File: src/rtl/prog_loader_if.sv
// Host byte stream and instruction-memory write port of the program loader.
// The loader is the slave: it consumes host bytes and drives the write port.
interface prog_loader_if #(
  parameter int ADDR_W  = 8,
  parameter int INSTR_W = 12
) ();

  logic               in_valid;
  logic [7:0]         in_data;
  logic               in_ready;
  logic               im_we;
  logic [ADDR_W-1:0]  im_addr;
  logic [INSTR_W-1:0] im_wdata;

  modport master (
    output in_valid, in_data,
    input  in_ready, im_we, im_addr, im_wdata
  );

  modport slave (
    input  in_valid, in_data,
    output in_ready, im_we, im_addr, im_wdata
  );

endinterface

File: src/rtl/prog_loader.sv
// Boot-time program loader for the 8-bit stack CPU.
// Parses {N, N x {hi, lo}, C} from the host byte stream, writes each
// {opcode, operand} into instruction memory and keeps the CPU in reset until
// a complete program with a zero byte-sum has been written.
module prog_loader #(
  parameter int ADDR_W  = 8,
  parameter int INSTR_W = 12
) (
  input  logic              clk,
  input  logic              reset,
  input  logic              start,
  prog_loader_if.slave      bus,
  output logic              cpu_reset,
  output logic              busy,
  output logic              done,
  output logic              err,
  output logic [1:0]        err_code
);

  localparam int CNT_W = ADDR_W + 1;

  localparam logic [2:0] S_IDLE = 3'd0;
  localparam logic [2:0] S_HDR  = 3'd1;
  localparam logic [2:0] S_HI   = 3'd2;
  localparam logic [2:0] S_LO   = 3'd3;
  localparam logic [2:0] S_CSUM = 3'd4;
  localparam logic [2:0] S_DONE = 3'd5;
  localparam logic [2:0] S_ERR  = 3'd6;

  localparam logic [1:0] ERR_NONE    = 2'b00;
  localparam logic [1:0] ERR_ILLEGAL = 2'b01;
  localparam logic [1:0] ERR_CSUM    = 2'b10;

  // Highest legal opcode (SUB); anything above it in a hi byte aborts the load.
  localparam logic [7:0] MAX_OPCODE = 8'h07;

  logic [2:0]        state;
  logic [CNT_W-1:0]  remaining;
  logic [ADDR_W-1:0] addr;
  logic [7:0]        sum;
  logic [3:0]        opcode;
  logic              accepting;
  logic              take;
  logic [7:0]        sum_next;

  // The loader listens to the host only while parsing a stream.
  assign accepting = (state == S_HDR) || (state == S_HI) ||
                     (state == S_LO)  || (state == S_CSUM);
  assign take      = accepting && bus.in_valid;
  assign sum_next  = sum + bus.in_data;

  assign bus.in_ready = accepting;
  assign busy         = accepting;

  // Stream parser, memory write port and status flags share one register stage.
  always_ff @(posedge clk or posedge reset) begin
    if (reset) begin
      state        <= S_IDLE;
      remaining    <= '0;
      addr         <= '0;
      sum          <= '0;
      opcode       <= '0;
      bus.im_we    <= 1'b0;
      bus.im_addr  <= '0;
      bus.im_wdata <= '0;
      cpu_reset    <= 1'b1;
      done         <= 1'b0;
      err          <= 1'b0;
      err_code     <= ERR_NONE;
    end else begin
      // NOTE: non-blocking assignments throughout, so every branch below sees
      // the pre-edge register values; the default below turns im_we into a
      // one-cycle pulse that only the LO branch re-arms.
      bus.im_we <= 1'b0;

      case (state)
        S_IDLE, S_DONE, S_ERR: begin
          if (start) begin
            state     <= S_HDR;
            done      <= 1'b0;
            err       <= 1'b0;
            err_code  <= ERR_NONE;
            cpu_reset <= 1'b1;
          end
        end

        S_HDR: begin
          if (take) begin
            // A header of zero stands for a full 256-instruction program.
            remaining <= (bus.in_data == 8'h00) ? CNT_W'(256) : CNT_W'(bus.in_data);
            addr      <= '0;
            sum       <= bus.in_data;
            state     <= S_HI;
          end
        end

        S_HI: begin
          if (take) begin
            sum <= sum_next;
            if (bus.in_data > MAX_OPCODE) begin
              state    <= S_ERR;
              err      <= 1'b1;
              err_code <= ERR_ILLEGAL;
            end else begin
              opcode <= bus.in_data[3:0];
              state  <= S_LO;
            end
          end
        end

        S_LO: begin
          if (take) begin
            sum          <= sum_next;
            bus.im_we    <= 1'b1;
            bus.im_addr  <= addr;
            bus.im_wdata <= INSTR_W'({opcode, bus.in_data});
            // addr wraps to 0 after the 256th write, which is always the last.
            addr         <= addr + ADDR_W'(1);
            remaining    <= remaining - CNT_W'(1);
            state        <= (remaining == CNT_W'(1)) ? S_CSUM : S_HI;
          end
        end

        S_CSUM: begin
          if (take) begin
            sum <= sum_next;
            if (sum_next == 8'h00) begin
              state     <= S_DONE;
              done      <= 1'b1;
              cpu_reset <= 1'b0;
            end else begin
              state    <= S_ERR;
              err      <= 1'b1;
              err_code <= ERR_CSUM;
            end
          end
        end

        default: state <= S_IDLE;
      endcase
    end
  end

endmodule

File: src/flat_wrapper.sv
// flat-port wrapper written by rule: the top's interface ports become plain ports
module prog_loader_flat 
#(
  parameter int ADDR_W  = 8,
  parameter int INSTR_W = 12
)
  (clk, reset, start, cpu_reset, busy, done, err, err_code, bus_in_valid, bus_in_data, bus_in_ready, bus_im_we, bus_im_addr, bus_im_wdata);
  prog_loader_if #(.ADDR_W(ADDR_W), .INSTR_W(INSTR_W)) bus_i ();
  input  logic clk;
  input  logic reset;
  input  logic start;
  output logic cpu_reset;
  output logic busy;
  output logic done;
  output logic err;
  output logic [1:0] err_code;
  input wire logic [$bits(bus_i.in_valid)-1:0] bus_in_valid;
  input wire logic [$bits(bus_i.in_data)-1:0] bus_in_data;
  output wire logic [$bits(bus_i.in_ready)-1:0] bus_in_ready;
  output wire logic [$bits(bus_i.im_we)-1:0] bus_im_we;
  output wire logic [$bits(bus_i.im_addr)-1:0] bus_im_addr;
  output wire logic [$bits(bus_i.im_wdata)-1:0] bus_im_wdata;
  assign bus_i.in_valid = bus_in_valid;
  assign bus_i.in_data = bus_in_data;
  assign bus_in_ready = bus_i.in_ready;
  assign bus_im_we = bus_i.im_we;
  assign bus_im_addr = bus_i.im_addr;
  assign bus_im_wdata = bus_i.im_wdata;
  prog_loader #(.ADDR_W(ADDR_W), .INSTR_W(INSTR_W)) u_core (.clk(clk), .reset(reset), .start(start), .bus(bus_i), .cpu_reset(cpu_reset), .busy(busy), .done(done), .err(err), .err_code(err_code));
endmodule
File: config.mk
export PLATFORM = ihp-sg13g2
export DESIGN_NAME = prog_loader_flat
export DESIGN_NICKNAME = d
export VERILOG_FILES = /design/src/rtl/prog_loader_if.sv /design/src/rtl/prog_loader.sv /design/src/flat_wrapper.sv
export SDC_FILE = /design/constraint.sdc
export NUM_CORES = 1
export LEC_CHECK = 0
export BUFFER_PORTS_ARGS = -buffer_cell sg13g2_buf_4
export CELL_PAD_IN_SITES_DETAIL_PLACEMENT = 0
export CELL_PAD_IN_SITES_GLOBAL_PLACEMENT = 1
export CORE_MARGIN = 30
export CORE_UTILIZATION = 35
export CTS_BUF_LIST = sg13g2_buf_8
export DETAILED_ROUTE_END_ITERATION = 8
export GPL_TIMING_DRIVEN = 0
export PLACE_DENSITY = 0.67
export SKIP_LAST_GASP = 1
export SYNTH_ARGS = -nofsm -noshare
export SYNTH_HDL_FRONTEND = slang
export SYNTH_SLANG_ARGS = --single-unit
File: constraint.sdc
create_clock -name clk -period 1.6 [get_ports clk]
set_input_delay 0.32 -clock clk [delete_from_list [all_inputs] [get_ports clk]]
set_output_delay 0.32 -clock clk [all_outputs]
set_load 0.005 [all_outputs]
==> results.md, run 1 <==
- Pwr Density: around 900 nW/um2
- Cell Count, Final, Fillers Out: around 530
- CTS clk-pin slew, worst paths: roughly 30 ps
- Simple-gate portion of the synthesized area: 0.210
- Reg2reg end: u_core.err_code[0]$_DFFE_PP0P_
- Routed Antenna Nets: 0
- Core Util, Final: 0.453
- Initial Utilization: 0.361
- Syn-to-layout area delta: 25.3%
- Worst reg2reg setup slack: 4 ps
- Well Taps: 0
- Global-route Metal2 utilization: 0.126
- Core area: 17,900 um2
- Gate Count Post-Synth: 412
- CTS tree: built
- RSZ-0062 raised after global routing: yes
- Multiplexer area fraction after synthesis: 0.0962
- Hold WS: approximately 270 ps
- Outcome: finished with violations
- Crit path max fanout: 7
- CTS Buffer Depth: 2
- Synth Area per Inst: 15.7 um2
- Hold crit path type: register to register
- Diodes inserted: 0
- DRT Pass-1 Iters: 4
- Leakage: around 670 nW
- Vias: roughly 3,400
- DP Area: about 7200 um2
- Largest family of logic cells by synthesized area: simple AND/OR/NAND/NOR gates
- Final setup vio count: 0
- Nets: between 500 and 600
- Largest net degree at the start of global routing: 17
- Hold Startpoint: u_core.opcode[3]$_DFFE_PP0P_
- Worst clock skew: about 3.2 ps
- Reg2reg path depth: 12
- Post-synthesis compound-gate area fraction: 0.155
- Metal4 Track Usage GR: 0.000568
- Worst EP required: between 1500 and 2000 ps
- Fillers: about 1,100
- RR Startpoint: u_core.sum[1]$_DFFE_PP0P_
- Hold Path End: u_core.opcode[3]$_DFFE_PP0P_
- 1st-iter DRT viols: between 150 and 200
- Cell area after layout: 8110 um2
- Die Y: ~200 um
- Dpl hpwl: 10,900 um
- Final Hold Vio Count: 0
- CTS Sinks: 58
- MaxCap Viol Count: 0
- Critical path arrival: ~1700 ps
- Die X: 196 um
- Core Rows: 35
- Crit path time final: ~1600 ps
- Root Buffer Master: buf_8
- Max Slew Vio Count: 0
- Post-synthesis cell area: ~6500 um2
- Placed Cells: 482
- Achievable frequency: approximately 630 MHz
- Port Buffers: 35
- Most common cell after layout, fill and taps aside: buf_1
- Layer with the highest usage: Metal2
- Critical path capture point type: register
- CTS HTree Levels: 4
- Placer Congestion: 0.486
- Global-route wire length before repair: 22,000 um
- Least-Margin Pin Slew: 531 ps
- Post-synthesis xor/xnor area fraction: 0.0157
- Total GRT Usage: 0.0499
- Flops & latches, synth: between 50 and 60
- Final period utilization: 0.997
- Drt total wl: roughly 15,000 um
- Yosys warns: 1
- Num ports: 40
- Grt total ovfl: 0
- # DRC: 0
- Sequential share of the synthesized area: 0.439
- Most frequent cells in the layout: buf_1, dfrbpq_1, o21ai_1
- Sum of negative setup slack: 0 ps
- Mean number of vias per cell: ~6.3
- Startpoint Class: register
- Clock Latency Late Sink: ~220 ps
- Failing checks: fanout limit
- CTS Buf Count: 17
- DR WL/cell: 27.5 um
- Max-fanout violation count: 1
- Fraction of layout cells with a size suffix above 1: 0.184
- Vias in the first global route: approximately 3,200
- Metal3 GRT Util: 0.0782
- Die area: 38,400 um2
- Initial antenna violation count: 0
- Max_slew headroom: 0.788
- Number of hold-repair buffers added at the cts stage: 0
- Critical path class: register to register
- Peak supply drop: 0.00657 V
- Syn_nets: ~420
- Hold path depth: 1
- Distinct cells, synth: 34
[per-layer routing]
layer / wire length, um / up-vias / part of all wire
Metal4: 245 / 0 / 0.017
Metal2: 7980 / 1567 / 0.54
Metal1: - / 1724 / -
Metal3: 6420 / 63 / 0.44
Metal5: 0 / - / 0
[how the worst max path moves through the flow]
stage | from | to | slack (ps) | depth (start not counted)
floorplan | bus_in_data[1] | u_core.sum[7]$_DFFE_PP0P_ | 7 | 10
global placement | reset | u_core.cpu_reset$_DFFE_PP1P_ | -480 | 2
detailed placement | bus_in_data[1] | u_core.done$_DFFE_PP0P_ | -550 | 13
CTS | u_core.state[1]$_DFFE_PP0P_ | busy | -20 | 7
global route | u_core.sum[1]$_DFFE_PP0P_ | u_core.cpu_reset$_DFFE_PP1P_ | -100 | 11
finish | u_core.sum[1]$_DFFE_PP0P_ | u_core.err_code[0]$_DFFE_PP0P_ | 4 | 12
[state kept, by name, indices dropped and copies added, names as in the netlist]
register,flops
u_core.bus.im_wdata,12
u_core.remaining,9
u_core.addr,8
u_core.bus.im_addr,8
u_core.sum,8
u_core.opcode,4
u_core.state,3
u_core.err_code,2
u_core.bus.im_we,1
u_core.cpu_reset,1
u_core.done,1
u_core.err,1
[cell families after synthesis]
| kind of cell | Yosys count |
|---|---|
| AND/OR/NAND/NOR | 155 |
| buffers and inverters | 59 |
| XOR/XNOR | 7 |
| AO/OA/AOI/OAI | 99 |
| multiplexers | 34 |
| flip-flops | 58 |
[critical path: stages, from the launching register on]
cell      delay [ps]
dfrbpq_1         190
buf_8             90
nand2_2           60
a221oi_1         170
nor3_2            90
a221oi_1         150
buf_4            140
nand4_1          100
nand3_1          120
buf_4            130
buf_1             80
nand4_1           90
nand2b_1          60
[power by group]
group          internal, mW  switching (mW)
logic                  1.48            1.43
registers              2.75           0.250
clock network         0.782           0.458
[per-stage QoR]
stage / power (mW) / setup WS (ps)
after floorplan: 4.71 / 6.74
after global routing: 7.55 / -95.7
final: 7.14 / 4.29
after global placement: 5.52 / -483
after CTS: 7.05 / -20.0
after detailed placement: 5.66 / -552
[cells in the mapped netlist (all sizes together)]
library cell  count  area share
and3              5      0.0098
nand2b           10       0.014
xnor2             5       0.011
nor3             20       0.030
xor2              2      0.0045
inv              24       0.020
and4              1      0.0022
nand3b            1      0.0020
nor2             27       0.031
or2               2      0.0028
dfrbpq           58        0.44
nor4              4      0.0067
a21oi            25       0.035
nand4             7       0.012
nor2b             6      0.0084
o21ai            40       0.056
nand2            41       0.047
mux2             34       0.096
a22oi            18       0.030
a21o              7       0.014
or3               1      0.0020
and2             12       0.017
a221oi            9       0.020
buf              35       0.063
nand3            18       0.025
[cell type report]
| cell class | instances | area (um2) | area share |
|---|---|---|---|
| plain buffers | 33 | 428 | 0.0528 |
| clock buffers | 17 | 401 | 0.0495 |
| clock inverters | 6 | 32.7 | 0.00403 |
| inverters | 24 | 132 | 0.0163 |
| multi-input cells | 295 | 3110 | 0.384 |
| flip-flops and latches | 58 | 2840 | 0.351 |
| repair buffers | 99 | 1160 | 0.143 |
[timing repair]
action                     CTS  global route
pin swaps                   17            16
setup endpoints to repair   15            34
gates resized for setup     18            23
setup buffers               15            14
Power figures use the tool's default switching activity.
==> run 2, diff against run 1 <==
--- a/config.mk
+++ b/config.mk
@@ -6,11 +6,12 @@
 export NUM_CORES = 1
 export LEC_CHECK = 0
 export BUFFER_PORTS_ARGS = -buffer_cell sg13g2_buf_4
+export CAP_MARGIN = 25
 export CELL_PAD_IN_SITES_DETAIL_PLACEMENT = 0
 export CELL_PAD_IN_SITES_GLOBAL_PLACEMENT = 1
 export CORE_MARGIN = 30
 export CORE_UTILIZATION = 35
-export CTS_BUF_LIST = sg13g2_buf_8
+export CTS_BUF_LIST = sg13g2_buf_16
 export DETAILED_ROUTE_END_ITERATION = 8
 export GPL_TIMING_DRIVEN = 0
 export PLACE_DENSITY = 0.67
==> run 2 against run 1 <==
Effect of this change: the flow still finishes with violations (fanout limit); utilization up 2.1 points; critical path type unchanged; via count decreased by 1.1%; register-to-register slack better by 40 ps; clock power is 73% higher; first-iteration DRC count grew 1.9%; wire length rose by 1.4%; final area is 4.7% higher; highest routed layer unchanged; combinational power fell by 1%; worst hold slack better by 0.52 ps; cell count down 0.19%.
==> results.md, run 2 (synthesized netlist as in run 1, its figures left out) <==
- Die X: 196 um (unchanged)
- Pwr Density: 945 nW/um2 (was 881 nW/um2)
- Critical path class: register to register (unchanged)
- Hold WS: 273 ps (about the same)
- Most common cell after layout, fill and taps aside: buf_1 (unchanged)
- Worst reg2reg setup slack: 40 ps (was 4 ps)
- Startpoint Class: register (unchanged)
- RSZ-0062 raised after global routing: yes (unchanged)
- CTS Buffer Depth: 2 (unchanged)
- Peak supply drop: 0.0231 V (was 0.00657 V)
- Largest Register: u_core.bus.im_wdata (unchanged)
- Drt total wl: 14,900 um (was 14,600 um)
- Root Buffer Master: buf_16 (was buf_8)
- Final Hold Vio Count: 0 (unchanged)
- Leakage: 654 nW (was 668 nW)
- Core area: 17,900 um2 (unchanged)
- Reg2reg end: u_core.cpu_reset$_DFFE_PP1P_ (was u_core.err_code[0]$_DFFE_PP0P_)
- Reg2reg path depth: 11 (was 12)
- Crit path time final: 1560 ps (was 1600 ps)
- Max-fanout violation count: 1 (unchanged)
- Fraction of layout cells with a size suffix above 1: 0.194 (was 0.184)
- Global-route wire length before repair: 22,400 um (was 22,000 um)
- Crit-path cells: buf_8 > nand2_2 > a221oi_1 > nor3_2 > a221oi_1 > buf_4 > nand4_1 > nand3_1 > buf_4 > nand4_1 > nand2_1 (was buf_8 > nand2_2 > a221oi_1 > nor3_2 > a221oi_1 > buf_4 > nand4_1 > nand3_1 > buf_4 > buf_1 > nand4_1 > nand2b_1)
- Critical path origin: u_core.sum[2]$_DFFE_PP0P_ (was u_core.sum[1]$_DFFE_PP0P_)
- Slowest cell on the critical path: dfrbpq_2 (was dfrbpq_1)
- Mean number of vias per cell: 6.25 (was 6.30)
- Vias: 3,318 (was 3,354)
- Final period utilization: 0.972 (was 0.997)
- Outcome: finished with violations (unchanged)
- Worst clock skew: 6.59 ps (was 3.17 ps)
- CTS clk-pin slew, worst paths: 20 ps (was 30 ps)
- Max Slew Vio Count: 0 (unchanged)
- CTS Sinks: 58 (unchanged)
- CTS tree: built (unchanged)
- Core Rows: 35 (unchanged)
- Total GRT Usage: 0.0511 (was 0.0499)
- DR WL Metal3: 6450 um (was 6420 um)
- Critical path arrival: 1640 ps (was 1690 ps)
- Well Taps: 0 (unchanged)
- FF/Latch Area: 2850 um2 (was 2840 um2)
- Metal4 wire len: 390 um (was 245 um)
- Worst EP required: 1680 ps (was 1700 ps)
- Placer Congestion: 0.486 (unchanged)
- Top flop regs: u_core.bus.im_wdata x12, u_core.remaining x9 (unchanged)
- Port Buffers: 35 (unchanged)
- Most frequent cells in the layout: buf_1, dfrbpq_1, o21ai_1 (unchanged)
- Multi-input logic area: 3130 um2 (was 3110 um2)
- Top layer in use: Metal4 (unchanged)
- Max_slew headroom: 0.781 (was 0.788)
- CTS Buf Count: 17 (unchanged)
- Core Util, Final: 0.474 (was 0.453)
- Initial antenna violation count: 0 (unchanged)
- Critical path capture point type: register (unchanged)
- Metal2 WL: 8020 um (was 7980 um)
- RR Startpoint: u_core.sum[2]$_DFFE_PP0P_ (was u_core.sum[1]$_DFFE_PP0P_)
- Largest net degree at the start of global routing: 17 (unchanged)
- Buf/Inv on CP: 3 (was 4)
- Hold crit path type: register to register (unchanged)
- Die Y: 196 um (unchanged)
- Failing checks: fanout limit (unchanged)
- Sum of negative setup slack: 0 ps (unchanged)
- Vias in the first global route: 3,227 (was 3,203)
- Crit path largest cell delay: 190 ps (about the same)
- Num ports: 40 (unchanged)
- DRT Pass-1 Iters: 4 (unchanged)
- Clock Latency Late Sink: 210 ps (was 220 ps)
- Setup crit end: u_core.cpu_reset$_DFFE_PP1P_ (was u_core.err_code[0]$_DFFE_PP0P_)
- Syn-to-layout area delta: 31.2% (was 25.3%)
- # DRC: 0 (unchanged)
- MaxCap Viol Count: 0 (unchanged)
- Nets: 539 (was 540)
- Number of flip-flops in the largest register: 12 (unchanged)
- Crit path max fanout: 8 (was 7)
- Family with the most delay on the worst path: simple AND/OR/NAND/NOR gates (unchanged)
- Crit path depth: 11 (was 12)
- Final setup vio count: 0 (unchanged)
- Least-Margin Pin Slew: 549 ps (was 531 ps)
- Grt total ovfl: 0 (unchanged)
- Overall Power: 8.02 mW (was 7.14 mW)
- Initial Utilization: 0.361 (unchanged)
- Dpl hpwl: 10,900 um (unchanged)
- Diodes inserted: 0 (unchanged)
- Die area: 38,400 um2 (unchanged)
- CTS HTree Levels: 4 (unchanged)
- Routed Antenna Nets: 0 (unchanged)
- Achievable frequency: 643 MHz (was 627 MHz)
- DR WL/cell: 28.0 um (was 27.5 um)
- Fillers: 1,059 (was 1,077)
- 1st-iter DRT viols: 161 (was 158)
## run 2: cell count changes in the layout (fill, tap and decap cells not counted), sizes merged
cell | previous run | this run
buf | 149 | 148
## run 2: power breakdown
part	internal, mW	total, mW	switching [mW]
sequential	2.76	3.02	0.261
combinational	1.45	2.86	1.42
clock	1.54	2.14	0.596
## run 2: worst min-delay path by stage
| stage | start | endpoint | slack [ps] | cells after the start |
|---|---|---|---|---|
| floorplan | u_core.opcode[3]$_DFFE_PP0P_ | u_core.opcode[3]$_DFFE_PP0P_ | 260 | 1 |
| global placement | u_core.opcode[3]$_DFFE_PP0P_ | u_core.opcode[3]$_DFFE_PP0P_ | 270 | 1 |
| detailed placement | u_core.opcode[3]$_DFFE_PP0P_ | u_core.opcode[3]$_DFFE_PP0P_ | 270 | 1 |
| CTS | u_core.opcode[3]$_DFFE_PP0P_ | u_core.opcode[3]$_DFFE_PP0P_ | 280 | 1 |
| global route | u_core.opcode[3]$_DFFE_PP0P_ | u_core.opcode[3]$_DFFE_PP0P_ | 290 | 1 |
| finish | u_core.opcode[3]$_DFFE_PP0P_ | u_core.opcode[3]$_DFFE_PP0P_ | 270 | 1 |
## run 2: final cells by class
type | count | area share
Multi-Input combinational cell | 295 | 0.369
Sequential cell | 58 | 0.336
Timing Repair Buffer | 99 | 0.135
Clock buffer | 17 | 0.0909
Buffer | 32 | 0.0502
Inverter | 24 | 0.0156
Clock inverter | 6 | 0.00385
## run 2: what timing repair did
item	in CTS	in global routing
gates cloned	0	0
setup buffers	20	11
pin swaps	19	18
endpoints found under the setup margin	15	33
hold buffers	0	0
resized for setup	28	20
## run 2: worst register-to-register path: cells and delay by family, from the launching register on
kind            cells  stage delay [ps]
compound gates      2              330
buf+inv             3              340
flops               1              190
simple gates        6              550
## run 2: metal layers
metal	vias up	GRT usage
Metal5	-	0
Metal3	63	0.0802
Metal4	0	0.000454
Metal2	1535	0.129
Metal1	1720	-
## run 2: through the flow
step	setup WS (ps)	std cells	cell area, um2
after detailed placement	-552	482	7240
after CTS	-7.53	522	8370
after floorplan	6.74	412	6480
after global placement	-483	447	6990
after global routing	-103	531	8490
final	44.8	531	8490
==> run 3, diff against run 2 <==
--- a/config.mk
+++ b/config.mk
@@ -5,6 +5,7 @@
 export SDC_FILE = /design/constraint.sdc
 export NUM_CORES = 1
 export LEC_CHECK = 0
+export ABC_AREA = 1
 export BUFFER_PORTS_ARGS = -buffer_cell sg13g2_buf_4
 export CAP_MARGIN = 25
 export CELL_PAD_IN_SITES_DETAIL_PLACEMENT = 0
@@ -14,7 +15,7 @@
 export CTS_BUF_LIST = sg13g2_buf_16
 export DETAILED_ROUTE_END_ITERATION = 8
 export GPL_TIMING_DRIVEN = 0
-export PLACE_DENSITY = 0.67
+export PLACE_DENSITY = 0.69
 export SKIP_LAST_GASP = 1
 export SYNTH_ARGS = -nofsm -noshare
 export SYNTH_HDL_FRONTEND = slang
==> constraint.sdc (replaced) <==
create_clock -name clk -period 1.4 [get_ports clk]
set_input_delay 0.28 -clock clk [delete_from_list [all_inputs] [get_ports clk]]
set_output_delay 0.28 -clock clk [all_outputs]
set_load 0.005 [all_outputs]
==> run 3 against run 2 <==
Effect of this change: the run ends with fanout limit, setup timing unresolved; final area shrank 15%; global-route usage fell by 0.47 points; clock skew grew 0.56 ps; critical path depth up 5; largest cell class is now sequential cells; count of clock-buffer cells in the layout unchanged; worst hold slack gained 3.9 ps; clock power rose by 12%; utilization is 0.97 points higher; maximum frequency is 5.2% higher; combinational power down 18%.
==> results.md, run 3 <==
- Outcome: finished with violations (unchanged)
- Failing checks: fanout limit, setup timing (was fanout limit)
- Worst EP required: 1490 ps (was 1680 ps)
- Startpoint Class: register (unchanged)
- Sequential share of the synthesized area: 0.534 (was 0.439)
- Num ports: 40 (unchanged)
- Switching pwr: 2.11 mW (was 2.27 mW)
- Peak supply drop: 0.0188 V (was 0.0231 V)
- MaxCap Viol Count: 0 (unchanged)
- Area share of the largest cell type after synthesis: 0.534 (was 0.439)
- Share of power burned in registers: 0.422 (was 0.376)
- Initial Utilization: 0.358 (was 0.361)
- Yosys warns: 1 (unchanged)
- # DRC: 0 (unchanged)
- Area contributors post-synth: dfrbpq_1, nor2_1, a21oi_1, nand2_1, inv_1 (was dfrbpq_1, mux2_1, o21ai_1, nand2_1, a21oi_1)
- Reg2reg end: u_core.state[0]$_DFFE_PP0P_ (was u_core.cpu_reset$_DFFE_PP1P_)
- Vias in the first global route: 2,633 (was 3,227)
- Global-route wire length before repair: 17,400 um (was 22,400 um)
- Reg2reg path depth: 16 (was 11)
- Drt total wl: 11,300 um (was 14,900 um)
- Mean number of vias per cell: 5.69 (was 6.25)
- Sum of negative setup slack: -303 ps (was 0 ps)
- Vias: 2,585 (was 3,318)
- Number of hold-repair buffers added at the cts stage: 0 (unchanged)
- Metal2 WL: 6260 um (was 8020 um)
- Critical path arrival: 1570 ps (was 1640 ps)
- Largest net degree at the start of global routing: 17 (unchanged)
- Diodes inserted: 0 (unchanged)
- CTS clk-pin slew, worst paths: 20 ps (about the same)
- Critical path capture point type: register (unchanged)
- 1st-iter DRT viols: 93 (was 161)
- Top flop regs: u_core.bus.im_wdata x12, u_core.remaining x9 (unchanged)
- Critical path class: register to register (unchanged)
- Distinct cells, synth: 28 (was 34)
- Switch share: 0.258 (was 0.284)
- Total GRT Usage: 0.0463 (was 0.0511)
- DR WL Metal3: 4980 um (was 6450 um)
- Final Hold Vio Count: 0 (unchanged)
- Routed Antenna Nets: 0 (unchanged)
- DRT Pass-1 Iters: 4 (unchanged)
- Worst reg2reg setup slack: -80 ps (was 40 ps)
- CTS Buf Count: 17 (unchanged)
- Most numerous cell in the Yosys netlist: dfrbpq_1 (unchanged)
- Overall Power: 8.21 mW (was 8.02 mW)
- Cell Count, Final, Fillers Out: 454 (was 531)
- Final period utilization: 1.06 (was 0.972)
- Core area: 14,900 um2 (was 17,900 um2)
- Die X: 183 um (was 196 um)
- Primary FF master, synth: dfrbpq_1 (unchanged)
- Max_slew headroom: 0.883 (was 0.781)
- DR WL/cell: 25.0 um (was 28.0 um)
- Die area: 33,600 um2 (was 38,400 um2)
- Synth Area per Inst: 15.3 um2 (was 15.7 um2)
- Flops & latches, synth: 58 (unchanged)
- Placer Congestion: 0.502 (was 0.486)
- Final setup margin: -78.0 ps (was 44.8 ps)
- Fillers: 889 (was 1,059)
- CTS HTree Levels: 4 (unchanged)
- Crit path time final: 1480 ps (was 1560 ps)
- Clock share of power: 0.292 (was 0.266)
- Combinational share of power: 0.286 (was 0.357)
- Root Buffer Master: buf_16 (unchanged)
- Hold Startpoint: u_core.opcode[3]$_DFFE_PP0P_ (unchanged)
- Hold Path End: u_core.opcode[3]$_DFFE_PP0P_ (unchanged)
- Pwr Density: 1140 nW/um2 (was 945 nW/um2)
- Hold path depth: 2 (was 1)
- Port Buffers: 39 (was 35)
- Well Taps: 0 (unchanged)
- Crit path max fanout: 3 (was 8)
- Worst clock skew: 7.15 ps (was 6.59 ps)
- Achievable frequency: 677 MHz (was 643 MHz)
- Cell taking the most area after synthesis: dfrbpq_1 (unchanged)
- RSZ-0062 raised after global routing: yes (unchanged)
- Grt total ovfl: 0 (unchanged)
- Post-synthesis cell area: 5320 um2 (was 6470 um2)
- Placed Cells: 402 (was 482)
- Most common cell after layout, fill and taps aside: inv_1 (was buf_1)
- Metal4 wire len: 94 um (was 390 um)
- Final setup vio count: 6 (was 0)
- Initial antenna violation count: 0 (unchanged)
- Core Rows: 32 (was 35)
- CTS Sinks: 58 (unchanged)
- Syn-to-layout area delta: 35.1% (was 31.2%)
- CTS tree: built (unchanged)
- Top cells by count, synth: dfrbpq_1, inv_1, nor2_1, nand2_1, a21oi_1 (was dfrbpq_1, o21ai_1, nand2_1, mux2_1, nor2_1)
- Hold crit path type: register to register (unchanged)
- Fraction of layout cells with a size suffix above 1: 0.251 (was 0.194)
- Dpl hpwl: 8200 um (was 10,900 um)
- Gate Count Post-Synth: 347 (was 412)
- Clock Latency Late Sink: 210 ps (about the same)
- RR Startpoint: u_core.sum[0]$_DFFE_PP0P_ (was u_core.sum[2]$_DFFE_PP0P_)
- Number of flip-flops in the largest register: 12 (unchanged)
- Most frequent cells in the layout: inv_1, dfrbpq_1, buf_4, buf_1, nor2_1 (was buf_1, dfrbpq_1, o21ai_1)
- Largest Register: u_core.bus.im_wdata (unchanged)
- Least-Margin Pin Slew: 293 ps (was 549 ps)
- CTS Buffer Depth: 2 (unchanged)
- Max Slew Vio Count: 0 (unchanged)
- Internal power: 6.09 mW (was 5.74 mW)
- Syn_nets: 359 (was 424)
- Max-fanout violation count: 1 (unchanged)
- Core Util, Final: 0.484 (was 0.474)
- Die Y: 183 um (was 196 um)
- Leakage: 529 nW (was 654 nW)
- Nets: 462 (was 539)
run 3: cell types whose count changed after synthesis, moves of 12 or more:
cell / delta
mux2_1: -24
inv_1: +29
buf_1: -17
a22oi_1: -12
o21ai_1: -12
nor2_1: +19
run 3: how the worst max path moves through the flow:
stage                                      startpoint                                 end  slack [ps]  cells past startpoint
after floorplan                        bus_in_data[0]      u_core.err_code[0]$_DFFE_PP0P_           9                     16
after global placement                 bus_in_data[0]              u_core.err$_DFFE_PP0P_        -270                     15
after detailed placement  u_core.state[1]$_DFFE_PP0P_  u_core.bus.im_wdata[9]$_DFFE_PP0P_        -440                      9
after CTS                   u_core.sum[0]$_DFFE_PP0P_         u_core.state[0]$_DFFE_PP0P_         -30                     16
after global routing        u_core.sum[0]$_DFFE_PP0P_              u_core.err$_DFFE_PP0P_        -200                     17
final                       u_core.sum[0]$_DFFE_PP0P_         u_core.state[0]$_DFFE_PP0P_         -80                     16
run 3: area by class of cell:
cell class              count  area, um2  share of cell area
plain buffers               6       54.4             0.00757
flip-flops and latches     58       2850               0.396
multi-input cells         228       2200               0.306
repair buffers             85        974               0.136
clock buffers              17        771               0.107
clock inverters             6       32.7             0.00454
inverters                  54        307              0.0427
run 3: cells by family (layout without fill, tap and decap cells):
kind of cell    after synthesis  after routing  share of synthesized area
compound gates               71             71                      0.126
xor+xnor                     12             12                     0.0328
buf+inv                      61            168                     0.0679
flops                        58             58                      0.534
mux                           7              7                     0.0239
simple gates                138            138                      0.216
run 3: worst max-delay path, stage by stage (launching register included):
cell	delay, ps
dfrbpq_2	180
nand2_2	50
o21ai_1	140
nand2_1	90
nand2_2	50
nand2_2	50
nand2_2	40
nand2_2	50
nand2_2	40
nand2_2	60
nand2_2	40
xnor2_1	90
nor2_2	90
nand3_1	150
buf_2	120
nand3_1	30
and2_1	80
run 3: per-stage QoR:
stage / hold slack (ps) / instance area, um2 / worst slack (ps)
2_1_floorplan: 254 / 5320 / 8.68
3_3_place_gp: 263 / 5890 / -268
3_5_place_dp: 269 / 6000 / -438
4_1_cts: 275 / 6990 / -34.3
5_1_grt: 290 / 7190 / -198
6_report: 277 / 7190 / -78.0
run 3: power groups by stage:
stage          clock (mW)  combinational [mW]  sequential, mW
3_5_place_dp            0                2.08            3.47
2_1_floorplan           0                1.30            3.40
5_1_grt              2.50                2.62            3.53
6_report             2.40                2.35            3.46
3_3_place_gp            0                2.02            3.47
4_1_cts              2.43                2.22            3.46
run 3: what timing repair did:
item,4_1_cts,5_1_grt
pin swaps,11,11
setup buffers,15,15
endpoints found under the setup margin,39,39
gates resized for setup,22,19
endpoints found under the hold margin,0,0
run 3: per-layer routing:
layer | vias up | track usage | share of wire
Metal1 | 1380 | - | -
Metal2 | 1175 | 0.117 | 0.55
Metal3 | 30 | 0.0729 | 0.44
Metal4 | 0 | 0 | 0.0083
Metal5 | - | 0 | 0
